File: config.mk
export PLATFORM = ihp-sg13g2
export DESIGN_NAME = led_bus_arbiter
export DESIGN_NICKNAME = d
export VERILOG_FILES = /design/src/rtl/led_bus_arbiter.sv
export SDC_FILE = /design/constraint.sdc
export NUM_CORES = 1
export LEC_CHECK = 0
export BUFFER_PORTS_ARGS = -buffer_cell sg13g2_buf_2
export CELL_PAD_IN_SITES_DETAIL_PLACEMENT = 0
export CELL_PAD_IN_SITES_GLOBAL_PLACEMENT = 2
export CORE_UTILIZATION = 30
export CTS_BUF_LIST = sg13g2_buf_4
export CTS_CLUSTER_SIZE = 7
export DETAILED_ROUTE_END_ITERATION = 8
export HOLD_SLACK_MARGIN = 0.1
export PLACE_DENSITY_LB_ADDON = 0.1
export SLEW_MARGIN = 40
export SYNTH_ARGS = -nofsm -noshare
export SYNTH_HDL_FRONTEND = slang
export SYNTH_SLANG_ARGS = --single-unit
export TNS_END_PERCENT = 5
File: constraint.sdc
create_clock -name clk_i -period 1.51 [get_ports clk_i]
set_input_delay 0.302 -clock clk_i [delete_from_list [all_inputs] [get_ports clk_i]]
set_output_delay 0.302 -clock clk_i [all_outputs]
set_load 0.05 [all_outputs]
File: src/rtl/led_bus_arbiter.sv
// led_bus_arbiter: round-robin owner of the 8-bit LED/header bus with a minimum per-grant dwell.
// Ports:
//   clk_i   system clock
//   rst_i   synchronous active-high reset
//   req_i   per-requester bus request, level-sensitive
//   data_i  requester i pattern at data_i[i*BITS +: BITS]
//   gnt_o   registered one-hot grant, zero while the bus is free
//   out_o   registered bus value for the pins
//   busy_o  high while a grant is held
//   tick_o  one-cycle prescaler strobe shared with the pattern sources
module led_bus_arbiter #(
    parameter int BITS  = 8,
    parameter int NREQ  = 4,
    parameter int DIV   = 22,
    parameter int DWELL = 4
) (
    input  logic                 clk_i,
    input  logic                 rst_i,
    input  logic [NREQ-1:0]      req_i,
    input  logic [NREQ*BITS-1:0] data_i,
    output logic [NREQ-1:0]      gnt_o,
    output logic [BITS-1:0]      out_o,
    output logic                 busy_o,
    output logic                 tick_o
);
    localparam int IW  = $clog2(NREQ);
    localparam int IW1 = IW + 1;
    localparam logic [7:0] DW = 8'(DWELL);
    typedef enum logic [1:0] {IDLE, GRANT, GAP} state_t;
    state_t          state_q, state_d;
    logic [DIV-1:0]  cnt_q;
    logic            tick_q;
    logic [7:0]      dwell_q, dwell_d;
    logic [IW-1:0]   rr_q, rr_d, win;
    logic [NREQ-1:0] gnt_q, gnt_d;
    logic [BITS-1:0] out_q, out_d;
    logic [IW1-1:0]  idx;
    logic            found, expired, owner_drop, others;
    // Search order starts just after the last owner and wraps modulo NREQ,
    // so the previous owner is considered last.
    always_comb begin
        win   = rr_q;
        found = 1'b0;
        idx   = '0;
        for (int k = 1; k <= NREQ; k++) begin
            idx = {1'b0, rr_q} + IW1'(k);
            if (idx >= IW1'(NREQ)) idx = idx - IW1'(NREQ);
            if (!found && req_i[idx[IW-1:0]]) begin
                win   = idx[IW-1:0];
                found = 1'b1;
            end
        end
    end
    // While granted, rr_q is the owner index.
    assign owner_drop = !req_i[rr_q];
    assign expired    = dwell_q == DW;
    assign others     = |(req_i & ~gnt_q);
    always_comb begin
        state_d = (state_q == GRANT) ? ((owner_drop || (expired && others)) ? GAP : GRANT)
                                     : (found ? GRANT : IDLE);
    end
    always_comb begin
        gnt_d   = '0;
        rr_d    = rr_q;
        dwell_d = '0;
        out_d   = '0;
        busy_o  = state_q == GRANT;
        if (state_q != GRANT && found) begin
            gnt_d[win] = 1'b1;
            rr_d       = win;
        end
        // Dwell below DWELL can only climb to DWELL, so saturation falls out;
        // an uncontested expiry restarts the count while keeping the grant.
        if (state_q == GRANT && state_d == GRANT) begin
            gnt_d   = gnt_q;
            out_d   = data_i[int'(rr_q)*BITS +: BITS];
            dwell_d = expired ? 8'd0 : dwell_q + {7'd0, tick_q};
        end
    end
    always_ff @(posedge clk_i) begin
        if (rst_i) begin
            state_q <= IDLE;
            cnt_q   <= '0;
            tick_q  <= 1'b0;
            dwell_q <= '0;
            rr_q    <= IW'(NREQ - 1);
            gnt_q   <= '0;
            out_q   <= '0;
        end else begin
            state_q <= state_d;
            cnt_q   <= cnt_q + 1'b1;
            tick_q  <= &cnt_q;
            dwell_q <= dwell_d;
            rr_q    <= rr_d;
            gnt_q   <= gnt_d;
            out_q   <= out_d;
        end
    end
    assign gnt_o  = gnt_q;
    assign out_o  = out_q;
    assign tick_o = tick_q;
endmodule
==> flow_summary_export.csv, run 1 <==
group,metric,value,unit
detailed_routing,wl_metal2,4.078,mm
detailed_routing,wl_metal4,35,um
final_layout,drive_gt1_share,18.51,%
floorplanning,std_cell_rows,31,
detailed_routing,vias,1701,
synthesis,yosys-top-cells-count,"dfrbpq_1 (47), nor2_1 (36), xor2_1 (16), nand2_1 (15), o21ai_1 (13)",
synthesis,synthCells,223,
final_layout,seq_area,2302,um^2
pwr,combinationalPowerShare,15.7,%
pwr,p_total,0.002701,W
synthesis,yosys_warnings,1,
synthesis,ys_types,29,
pwr,ir_drop,5.743,mV
place,gp_congestion,0.4355,
detailed_routing,drtIter0Drc,56,
pwr,p_leak,557.9,nW
floorplanning,die_width,154.1,um
timing,fin_skew,0.003182,ns
synthesis,synth.largest_area_cell,"dfrbpq_1",
min_path,holdPathStages,2,
setup_path,cpPeakStageDelay,0.33,ns
floorplanning,coreArea,13890,um^2
cts,clockRootBuffer,"buf_4",
detailed_routing,drt-total-wl,7.218,mm
pwr,power_frac_clock,18.5,%
synthesis,syn_area_per_cell,19.09,um^2
cts,htreeDepth,3,
setup_path,crit_top_cell,"nand4_1",
cts,post-cts-setup-buffers,0,
final_layout,nNetsFinal,374,
place,dpl.cell_count,325,
pwr,p_sw_share,19.13,%
min_path,hp-class,"in2reg",
setup_path,worst-r2r-setup-slack,0.15,ns
timing,hold_viol,0,
floorplanning,taps,0,
detailed_routing,dr.pass1.iters,4,
timing,drv_fanout,0,
cts,cts_hold_buf,0,
timing,min_period,1.358,ns
final_layout,fill_cells,906,
job,max_cap_viol_count,0,
pwr,intPower,0.002184,W
setup_path,critPathRequiredTime,1.62,ns
setup_path,crit_arrival,1.47,ns
timing,fmax,736.1,MHz
synthesis,synth-seq-area-share,54.09,%
detailed_routing,dr_wl_metal3,3.104,mm
detailed_routing,antenna_left,0,
setup_path,rr_endpoint,"cnt_q[12]",
setup_path,r2r-start,"cnt_q[0]",
final_layout,multiInputGateArea,1836,um^2
final_layout,antennaDiodeCount,0,
synthesis,mappedNetlistArea,4257,um^2
timing,rsz0062_at_grt,"false",
detailed_routing,wl_per_cell,21.55,um
timing,slew_violations,0,
cts,cts.sink_count,47,
timing,maxSlewHeadroom,84.64,%
floorplanning,io_pins,52,
setup_path,crit_path_end_kind,"flop",
synthesis,ys_ff_latch,47,
setup_path,cp_max_fo,5,
place,dpl.hpwl,5.595,mm
min_path,hold_end,"state_q[0]",
final_layout,syn_to_final_growth,22.59,%
floorplanning,start_util,30.64,%
timing,worst_pin_slew,0.3852,ns
cts,cts_resized,0,
timing,fin_setup_tns,0,ns
global_routing,grt_pass1_wl,11.43,mm
cts,cts_tree,"built",
status,outcome,"finished, final reports clean",
pwr,p_seq_share,65.8,%
setup_path,slowest_stage,"nor3_1",
global_routing,grt_pass1_vias,1826,
setup_path,r2r_cells,6,
pwr,p_switching,0.0005168,W
synthesis,synth_top_area_share,54.09,%
cts,cts_buffer_depth,2,
place,place_ws,0.1429,ns
place,portBuffers,51,
floorplanning,die_area,23750,um^2
timing,setup_viol,0,
global_routing,antenna_found_initial,0,
pwr,p_per_area,517.6,nW/um^2
min_path,hp-start,"rst_i",
setup_path,startpoint_type,"flop",
cts,clk_latency,0.23,ns
global_routing,grt_usage,4.315,%
global_routing,grt_max_degree,9,
timing,final.setup.worst_slack,0.1515,ns
synthesis,yosysMostFrequentCell,"dfrbpq_1",
synthesis,ys.flop_type,"dfrbpq_1",
setup_path,worstPathCellList,"nand4_1 > buf_1 > nor3_1 > nand4_1 > nand3_1 > o21ai_1",
global_routing,grt_overflow,0,
setup_path,path_class,"reg2reg",
synthesis,netlist_top_cells_area,"dfrbpq_1 (54%), mux4_1 (8.1%), nor2_1 (6.1%), xor2_1 (5.5%), xnor2_1 (4.1%)",
floorplanning,die_height,154.1,um
detailed_routing,post-route-drc-count,0,
cts,cts_made_buffers,9,
detailed_routing,via_per_inst,5.078,
final_layout,layoutNonFillerInstCount,335,
timing,period_share,89.97,%
cts,path_clk_slew,0.05,ns
-- worst max-delay path, delay by kind of cell (launching register included) --
kind	cells	cell delay [ns]
compound gates	1	0.05
buf+inv	1	0.16
flops	1	0.24
simple gates	4	0.80
-- worst max-delay path by stage --
stage,start,to,slack (ns),depth (start not counted)
final,cnt_q[0],cnt_q[12],0.15,6
after floorplan,state_q[0],out_o[0],0.23,5
after detailed placement,cnt_q[0],cnt_q[12],0.14,6
after global placement,cnt_q[0],cnt_q[12],0.17,6
after global routing,cnt_q[0],cnt_q[12],0.02,5
after CTS,cnt_q[0],cnt_q[12],0.13,5
-- area by class of cell --
| type | count | share of cell area, % |
|---|---|---|
| timing repair buffer | 64 | 10.71 |
| multi-input combinational | 159 | 35.19 |
| inverter | 8 | 0.8345 |
| clock buffer | 9 | 2.503 |
| clock inverter | 1 | 0.1043 |
| sequential | 47 | 44.12 |
| tie | 47 | 6.537 |
-- placed cells by master (no fill, tap or decap), types with 9 or more instances in the layout --
| cell | netlist | final |
|---|---|---|
| dfrbpq_1 | 47 | 47 |
| nor2b_1 | 10 | 10 |
| nor2_1 | 36 | 36 |
| buf_4 | 1 | 9 |
| nand3_1 | 10 | 10 |
| mux4_1 | 9 | 9 |
| nand2_1 | 15 | 15 |
| tiehi | 1 | 47 |
| xor2_1 | 16 | 16 |
| xnor2_1 | 12 | 12 |
| inv_1 | 8 | 9 |
| buf_2 | 1 | 52 |
| buf_1 | 6 | 12 |
| o21ai_1 | 13 | 13 |
-- sequential cells by signal, indices dropped and copies added, names as in the netlist --
name,cells
dwell_q,8
state_q,2
out_o,8
rr_q,2
cnt_q,22
gnt_o,4
tick_o,1
-- through the flow --
step | hold WS (ns) | utilization (%) | area, um^2
finish | 0.2717 | 37.56 | 5218
global route | 0.2631 | 37.56 | 5218
CTS | 0.2721 | 37.56 | 5218
global placement | 0.2889 | 36.58 | 5082
floorplan | 0.2668 | - | 4590
detailed placement | 0.2914 | 36.58 | 5082
-- power by group through the flow --
stage | sequential [W] | clock (W) | combinational, W
floorplan | 0.00184 | 0 | 0.000267
global placement | 0.00180 | 0 | 0.000433
global route | 0.00178 | 0.000574 | 0.000460
detailed placement | 0.00180 | 0 | 0.000427
finish | 0.00178 | 0.000500 | 0.000424
CTS | 0.00178 | 0.000533 | 0.000430
-- kinds of logic (layout without fill, tap and decap cells) --
family / count (synthesis) / in the layout / synth area share (%)
AO/OA/AOI/OAI: 19 / 19 / 4.263
XOR/XNOR: 28 / 28 / 9.548
buffers and inverters: 16 / 82 / 2.600
flip-flops: 47 / 47 / 54.09
multiplexers: 10 / 10 / 8.483
other: 1 / 47 / 0.1705
AND/OR/NAND/NOR: 102 / 102 / 20.84
-- routing by layer --
layer	share of wire, %	vias up	track usage, %
Metal5	0	-	0
Metal3	43	11	6.692
Metal4	0.48	0	0
Metal2	56	709	11.09
Metal1	-	981	-
Power figures use the tool's default switching activity.
==> run 2: changes to the inputs <==
--- a/config.mk
+++ b/config.mk
@@ -5,9 +5,10 @@
 export SDC_FILE = /design/constraint.sdc
 export NUM_CORES = 1
 export LEC_CHECK = 0
+export ABC_CLOCK_PERIOD_IN_PS = 1510
 export BUFFER_PORTS_ARGS = -buffer_cell sg13g2_buf_2
 export CELL_PAD_IN_SITES_DETAIL_PLACEMENT = 0
-export CELL_PAD_IN_SITES_GLOBAL_PLACEMENT = 2
+export CELL_PAD_IN_SITES_GLOBAL_PLACEMENT = 1
 export CORE_UTILIZATION = 30
 export CTS_BUF_LIST = sg13g2_buf_4
 export CTS_CLUSTER_SIZE = 7
==> run 2 against run 1 <==
Clock-buffer cell count is the same. Hold slack gained 0.024 ns. Largest cell class unchanged. Via count grew 0.35%. Critical endpoint unchanged.
==> flow_summary_export.csv, run 2 (synthesis gave the netlist of run 1 again) <==
group,metric,value,unit
status,outcome,"finished, final reports clean",
timing,slew_violations,0,
final_layout,finish.utilization,37.40,%
detailed_routing,vias,1707,
final_layout,largest_register,"cnt_q",
detailed_routing,dr.pass1.iters,4,
cts,htreeDepth,3,
pwr,intPower,0.002181,W
place,portBuffers,51,
detailed_routing,via_per_inst,5.142,
setup_path,worst-r2r-setup-slack,0.19,ns
cts,path_clk_slew,0.05,ns
setup_path,crit_end,"cnt_q[12]",
global_routing,top_usage_layer,"Metal2",
pwr,p_leak,556.4,nW
timing,fin_setup_tns,0,ns
place,dpl.hpwl,5.540,mm
timing,fmax,755.2,MHz
setup_path,cp-startpoint,"cnt_q[0]",
cts,clockRootBuffer,"buf_4",
setup_path,crit_arrival,1.44,ns
setup_path,r2r_cells,6,
timing,rsz0062_at_grt,"false",
pwr,p_sw_share,18.55,%
min_path,hp-class,"reg2reg",
cts,clk_latency,0.23,ns
floorplanning,die_area,23750,um^2
global_routing,grt_overflow,0,
final_layout,syn_to_final_growth,22.08,%
global_routing,antenna_found_initial,0,
floorplanning,die_width,154.1,um
job,max_cap_viol_count,0,
timing,min_period,1.324,ns
setup_path,startpoint_type,"flop",
setup_path,cp_max_fo,5,
detailed_routing,drt-total-wl,7.096,mm
final_layout,layout_commonest_cell,"buf_2",
detailed_routing,drtIter0Drc,40,
floorplanning,die_height,154.1,um
detailed_routing,wl_per_cell,21.37,um
detailed_routing,antenna_left,0,
min_path,hp-start,"cnt_q[21]",
final_layout,nNetsFinal,371,
floorplanning,std_cell_rows,31,
cts,cts_hold_buf,0,
final_layout,layout_common_cells,"buf_2 (52), dfrbpq_1 (47), tiehi (47)",
cts,cts_tree,"built",
timing,fin_skew,0.003622,ns
pwr,ir_drop,4.770,mV
global_routing,grt_max_degree,9,
global_routing,metal4_usage,0,%
pwr,p_seq_share,66.6,%
timing,maxSlewHeadroom,83.85,%
final_layout,antennaDiodeCount,0,
global_routing,grt_use_metal3,7.223,%
floorplanning,taps,0,
timing,hold_viol,0,
place,place_ws,0.1696,ns
pwr,p_total,0.002679,W
cts,cts_resized,0,
setup_path,rr_endpoint,"cnt_q[12]",
global_routing,grt_pass1_wl,11.19,mm
cts,post-cts-setup-buffers,0,
timing,worst_pin_slew,0.4050,ns
global_routing,grt_usage,4.227,%
timing,drv_fanout,0,
timing,final.setup.worst_slack,0.1858,ns
final_layout,largest_register_ffs,22,
place,gp_congestion,0.4413,
floorplanning,io_pins,52,
pwr,p_switching,0.0004968,W
global_routing,gr-usage-metal2,9.986,%
floorplanning,coreArea,13890,um^2
setup_path,crit_path_end_kind,"flop",
floorplanning,start_util,30.64,%
detailed_routing,post-route-drc-count,0,
final_layout,drive_gt1_share,18.67,%
cts,cts.sink_count,47,
timing,setup_viol,0,
pwr,combinationalPowerShare,15.3,%
global_routing,grt_pass1_vias,1812,
setup_path,path_class,"reg2reg",
cts,cts_buffer_depth,2,
cts,cts_made_buffers,9,
pwr,p_per_area,515.5,nW/um^2
setup_path,r2r-start,"cnt_q[0]",
setup_path,critPathRequiredTime,1.62,ns
timing,period_share,87.69,%
pwr,power_frac_clock,18.0,%
[run 2: changes by cell type in the layout (fill, tap and decap cells not counted)]
cell	delta
buf_1	-3
[run 2: power by group through the flow]
stage | sequential, W | clock [W] | combinational (W)
CTS | 0.00178 | 0.000511 | 0.000417
global route | 0.00179 | 0.000564 | 0.000443
detailed placement | 0.00181 | 0 | 0.000414
global placement | 0.00181 | 0 | 0.000416
floorplan | 0.00184 | 0 | 0.000267
finish | 0.00178 | 0.000483 | 0.000411
[run 2: worst min path at each step]
stage | endpoint | slack, ns | cells after the start
global placement | tick_o | 0.29 | 2
CTS | tick_o | 0.30 | 2
floorplan | tick_o | 0.27 | 2
detailed placement | tick_o | 0.29 | 2
finish | tick_o | 0.30 | 2
global route | tick_o | 0.32 | 2
[run 2: layer usage]
| layer | part of all wire [%] | vias up | wire (um) |
|---|---|---|---|
| Metal1 | - | 979 | - |
| Metal4 | 0.27 | 0 | 19 |
| Metal3 | 45 | 6 | 3196 |
| Metal5 | 0 | - | 0 |
| Metal2 | 55 | 722 | 3880 |
[run 2: final cells by class]
cell class | instances | area, um^2
Clock buffer | 9 | 130.6
Clock inverter | 1 | 5.443
Fill cell | 915 | 8696
Inverter | 8 | 43.55
Multi-Input combinational cell | 159 | 1836
Sequential cell | 47 | 2302
Tie cell | 47 | 341.1
Timing Repair Buffer | 61 | 537.1
[run 2: critical path: stages (launching register included)]
cell      delay (ns)
dfrbpq_1        0.24
nand4_1         0.17
buf_1           0.16
nor3_1          0.30
nand4_1         0.21
nand3_1         0.08
o21ai_1         0.05
[run 2: per-stage QoR]
stage / area (um^2) / std cells / hold slack [ns]
global route: 5196 / 332 / 0.3235
CTS: 5196 / 332 / 0.3015
floorplan: 4590 / 269 / 0.2668
detailed placement: 5060 / 322 / 0.2851
finish: 5196 / 332 / 0.2952
global placement: 5060 / 322 / 0.2853
==> run 3: changes to the inputs <==
--- a/config.mk
+++ b/config.mk
@@ -9,6 +9,7 @@
 export BUFFER_PORTS_ARGS = -buffer_cell sg13g2_buf_2
 export CELL_PAD_IN_SITES_DETAIL_PLACEMENT = 0
 export CELL_PAD_IN_SITES_GLOBAL_PLACEMENT = 1
+export CORE_ASPECT_RATIO = 0.7
 export CORE_UTILIZATION = 30
 export CTS_BUF_LIST = sg13g2_buf_4
 export CTS_CLUSTER_SIZE = 7
==> run 3 against run 2 <==
Sequential power barely moved. Power grew 0.25%. Non-clock buffer count did not move. Maximum frequency down 0.48%. Final cell count stayed put. Critical path type unchanged. Critical endpoint is now cnt_q[20]. Highest routed layer unchanged.
==> flow_summary_export.csv, run 3 (synthesis gave the netlist of run 1 again) <==
group,metric,value,unit
setup_path,crit_arrival,1.44,ns
timing,period_share,88.12,%
pwr,p_per_area,516.2,nW/um^2
timing,fin_skew,0.005903,ns
timing,fmax,751.6,MHz
detailed_routing,vias,1677,
timing,maxSlewHeadroom,86.64,%
setup_path,startpoint_type,"flop",
pwr,ir_drop,3.683,mV
timing,drv_fanout,0,
detailed_routing,post-route-drc-count,0,
setup_path,cp_max_fo,7,
floorplanning,die_area,23880,um^2
place,place_ws,0.1635,ns
global_routing,grt_pass1_wl,11.28,mm
detailed_routing,dr_wl_metal3,3.700,mm
floorplanning,taps,0,
final_layout,finish.utilization,38.74,%
detailed_routing,wl_per_cell,21.55,um
cts,cts_tree,"built",
cts,cts_made_buffers,9,
timing,slew_violations,0,
pwr,p_leak,531.1,nW
detailed_routing,wl_metal2,3.450,mm
detailed_routing,top_layer,"Metal4",
timing,whs,0.2404,ns
min_path,hp-class,"in2reg",
cts,clockRootBuffer,"buf_4",
timing,min_period,1.331,ns
final_layout,largest_register,"cnt_q",
min_path,holdPathStages,2,
status,outcome,"finished, final reports clean",
floorplanning,die_height,134.7,um
job,max_cap_viol_count,0,
final_layout,layout_commonest_cell,"buf_2",
detailed_routing,wl_metal4,4,um
min_path,hold_end,"cnt_q[19]",
final_layout,antennaDiodeCount,0,
global_routing,antenna_found_initial,0,
place,dpl.cell_count,322,
final_layout,layoutNonFillerInstCount,332,
min_path,hp-start,"rst_i",
timing,worst_pin_slew,0.3349,ns
setup_path,path_class,"reg2reg",
final_layout,syn_to_final_growth,22.21,%
floorplanning,io_pins,52,
global_routing,grt_usage,4.307,%
cts,cts_hold_buf,0,
setup_path,rr_endpoint,"cnt_q[20]",
place,dpl.hpwl,5.657,mm
detailed_routing,drt-total-wl,7.156,mm
setup_path,r2r-start,"cnt_q[0]",
cts,cts_buffer_depth,2,
detailed_routing,via_per_inst,5.051,
final_layout,largest_register_ffs,22,
cts,clk_latency,0.23,ns
setup_path,critPathRequiredTime,1.62,ns
final_layout,nNetsFinal,371,
floorplanning,die_width,177.4,um
detailed_routing,dr.pass1.iters,4,
place,gp_congestion,0.5375,
global_routing,grt_max_degree,9,
global_routing,grt_pass1_vias,1855,
place,portBuffers,51,
timing,final.setup.worst_slack,0.1795,ns
detailed_routing,antenna_left,0,
cts,cts.sink_count,47,
timing,hold_viol,0,
floorplanning,start_util,31.70,%
cts,htreeDepth,3,
global_routing,grt_overflow,0,
floorplanning,std_cell_rows,25,
setup_path,crit_path_end_kind,"flop",
detailed_routing,drtIter0Drc,56,
cts,path_clk_slew,0.05,ns
floorplanning,coreArea,13430,um^2
final_layout,drive_gt1_share,18.67,%
setup_path,r2r_cells,5,
pwr,p_total,0.002685,W
timing,setup_viol,0,
final_layout,layout_common_cells,"buf_2 (51), dfrbpq_1 (47), tiehi (47)",
setup_path,worst-r2r-setup-slack,0.18,ns
-- run 3: cell types whose count changed in the layout (fill, tap and decap cells not counted) --
cell	before	now
buf_1	9	10
buf_2	52	51
nor3_1	3	2
nor3_2	0	1
-- run 3: power breakdown --
group,switching [W],internal [W]
Clock,0.000272,0.000221
Sequential,0.0000266,0.00175
Combinational,0.000205,0.000209
Total,0.000504,0.00218
-- run 3: worst max path at each step --
stage,cells past startpoint,startpoint,to
after floorplan,5,state_q[0],out_o[0]
after global placement,6,cnt_q[0],cnt_q[12]
after detailed placement,5,cnt_q[0],cnt_q[20]
after CTS,5,cnt_q[0],cnt_q[20]
after global routing,5,cnt_q[0],cnt_q[20]
final,5,cnt_q[0],cnt_q[20]
-- run 3: repair_timing --
action / CTS / global route
setup buffers: 0 / 0
gates resized for setup: 0 / 1
setup endpoints to repair: 0 / 1
-- run 3: layer usage --
layer,up-vias,global-route usage (%)
Metal1,976,-
Metal5,-,0
Metal3,2,8.226
Metal4,0,0
Metal2,699,9.023
-- run 3: area by class of cell --
| cell class | instances | area, um^2 |
|---|---|---|
| fillers | 858 | 8225 |
| flip-flops and latches | 47 | 2302 |
| multi-input cells | 159 | 1843 |
| repair buffers | 61 | 535.2 |
| tie cells | 47 | 341.1 |
| clock buffers | 9 | 130.6 |
| inverters | 8 | 43.55 |
| clock inverters | 1 | 5.443 |
-- run 3: worst max-delay path, cell delays in order, from the launching register on --
cell      delay [ns]
dfrbpq_1        0.24
nand4_1         0.18
nor4_2          0.35
nand4_1         0.23
xor2_1          0.14
nor2_1          0.06
-- run 3: stage by stage --
stage | TNS [ns] | area (um^2)
after floorplan | 0 | 4590
after global placement | 0 | 5059
after detailed placement | 0 | 5059
after CTS | 0 | 5195
after global routing | -0.01700 | 5202
final | 0 | 5202
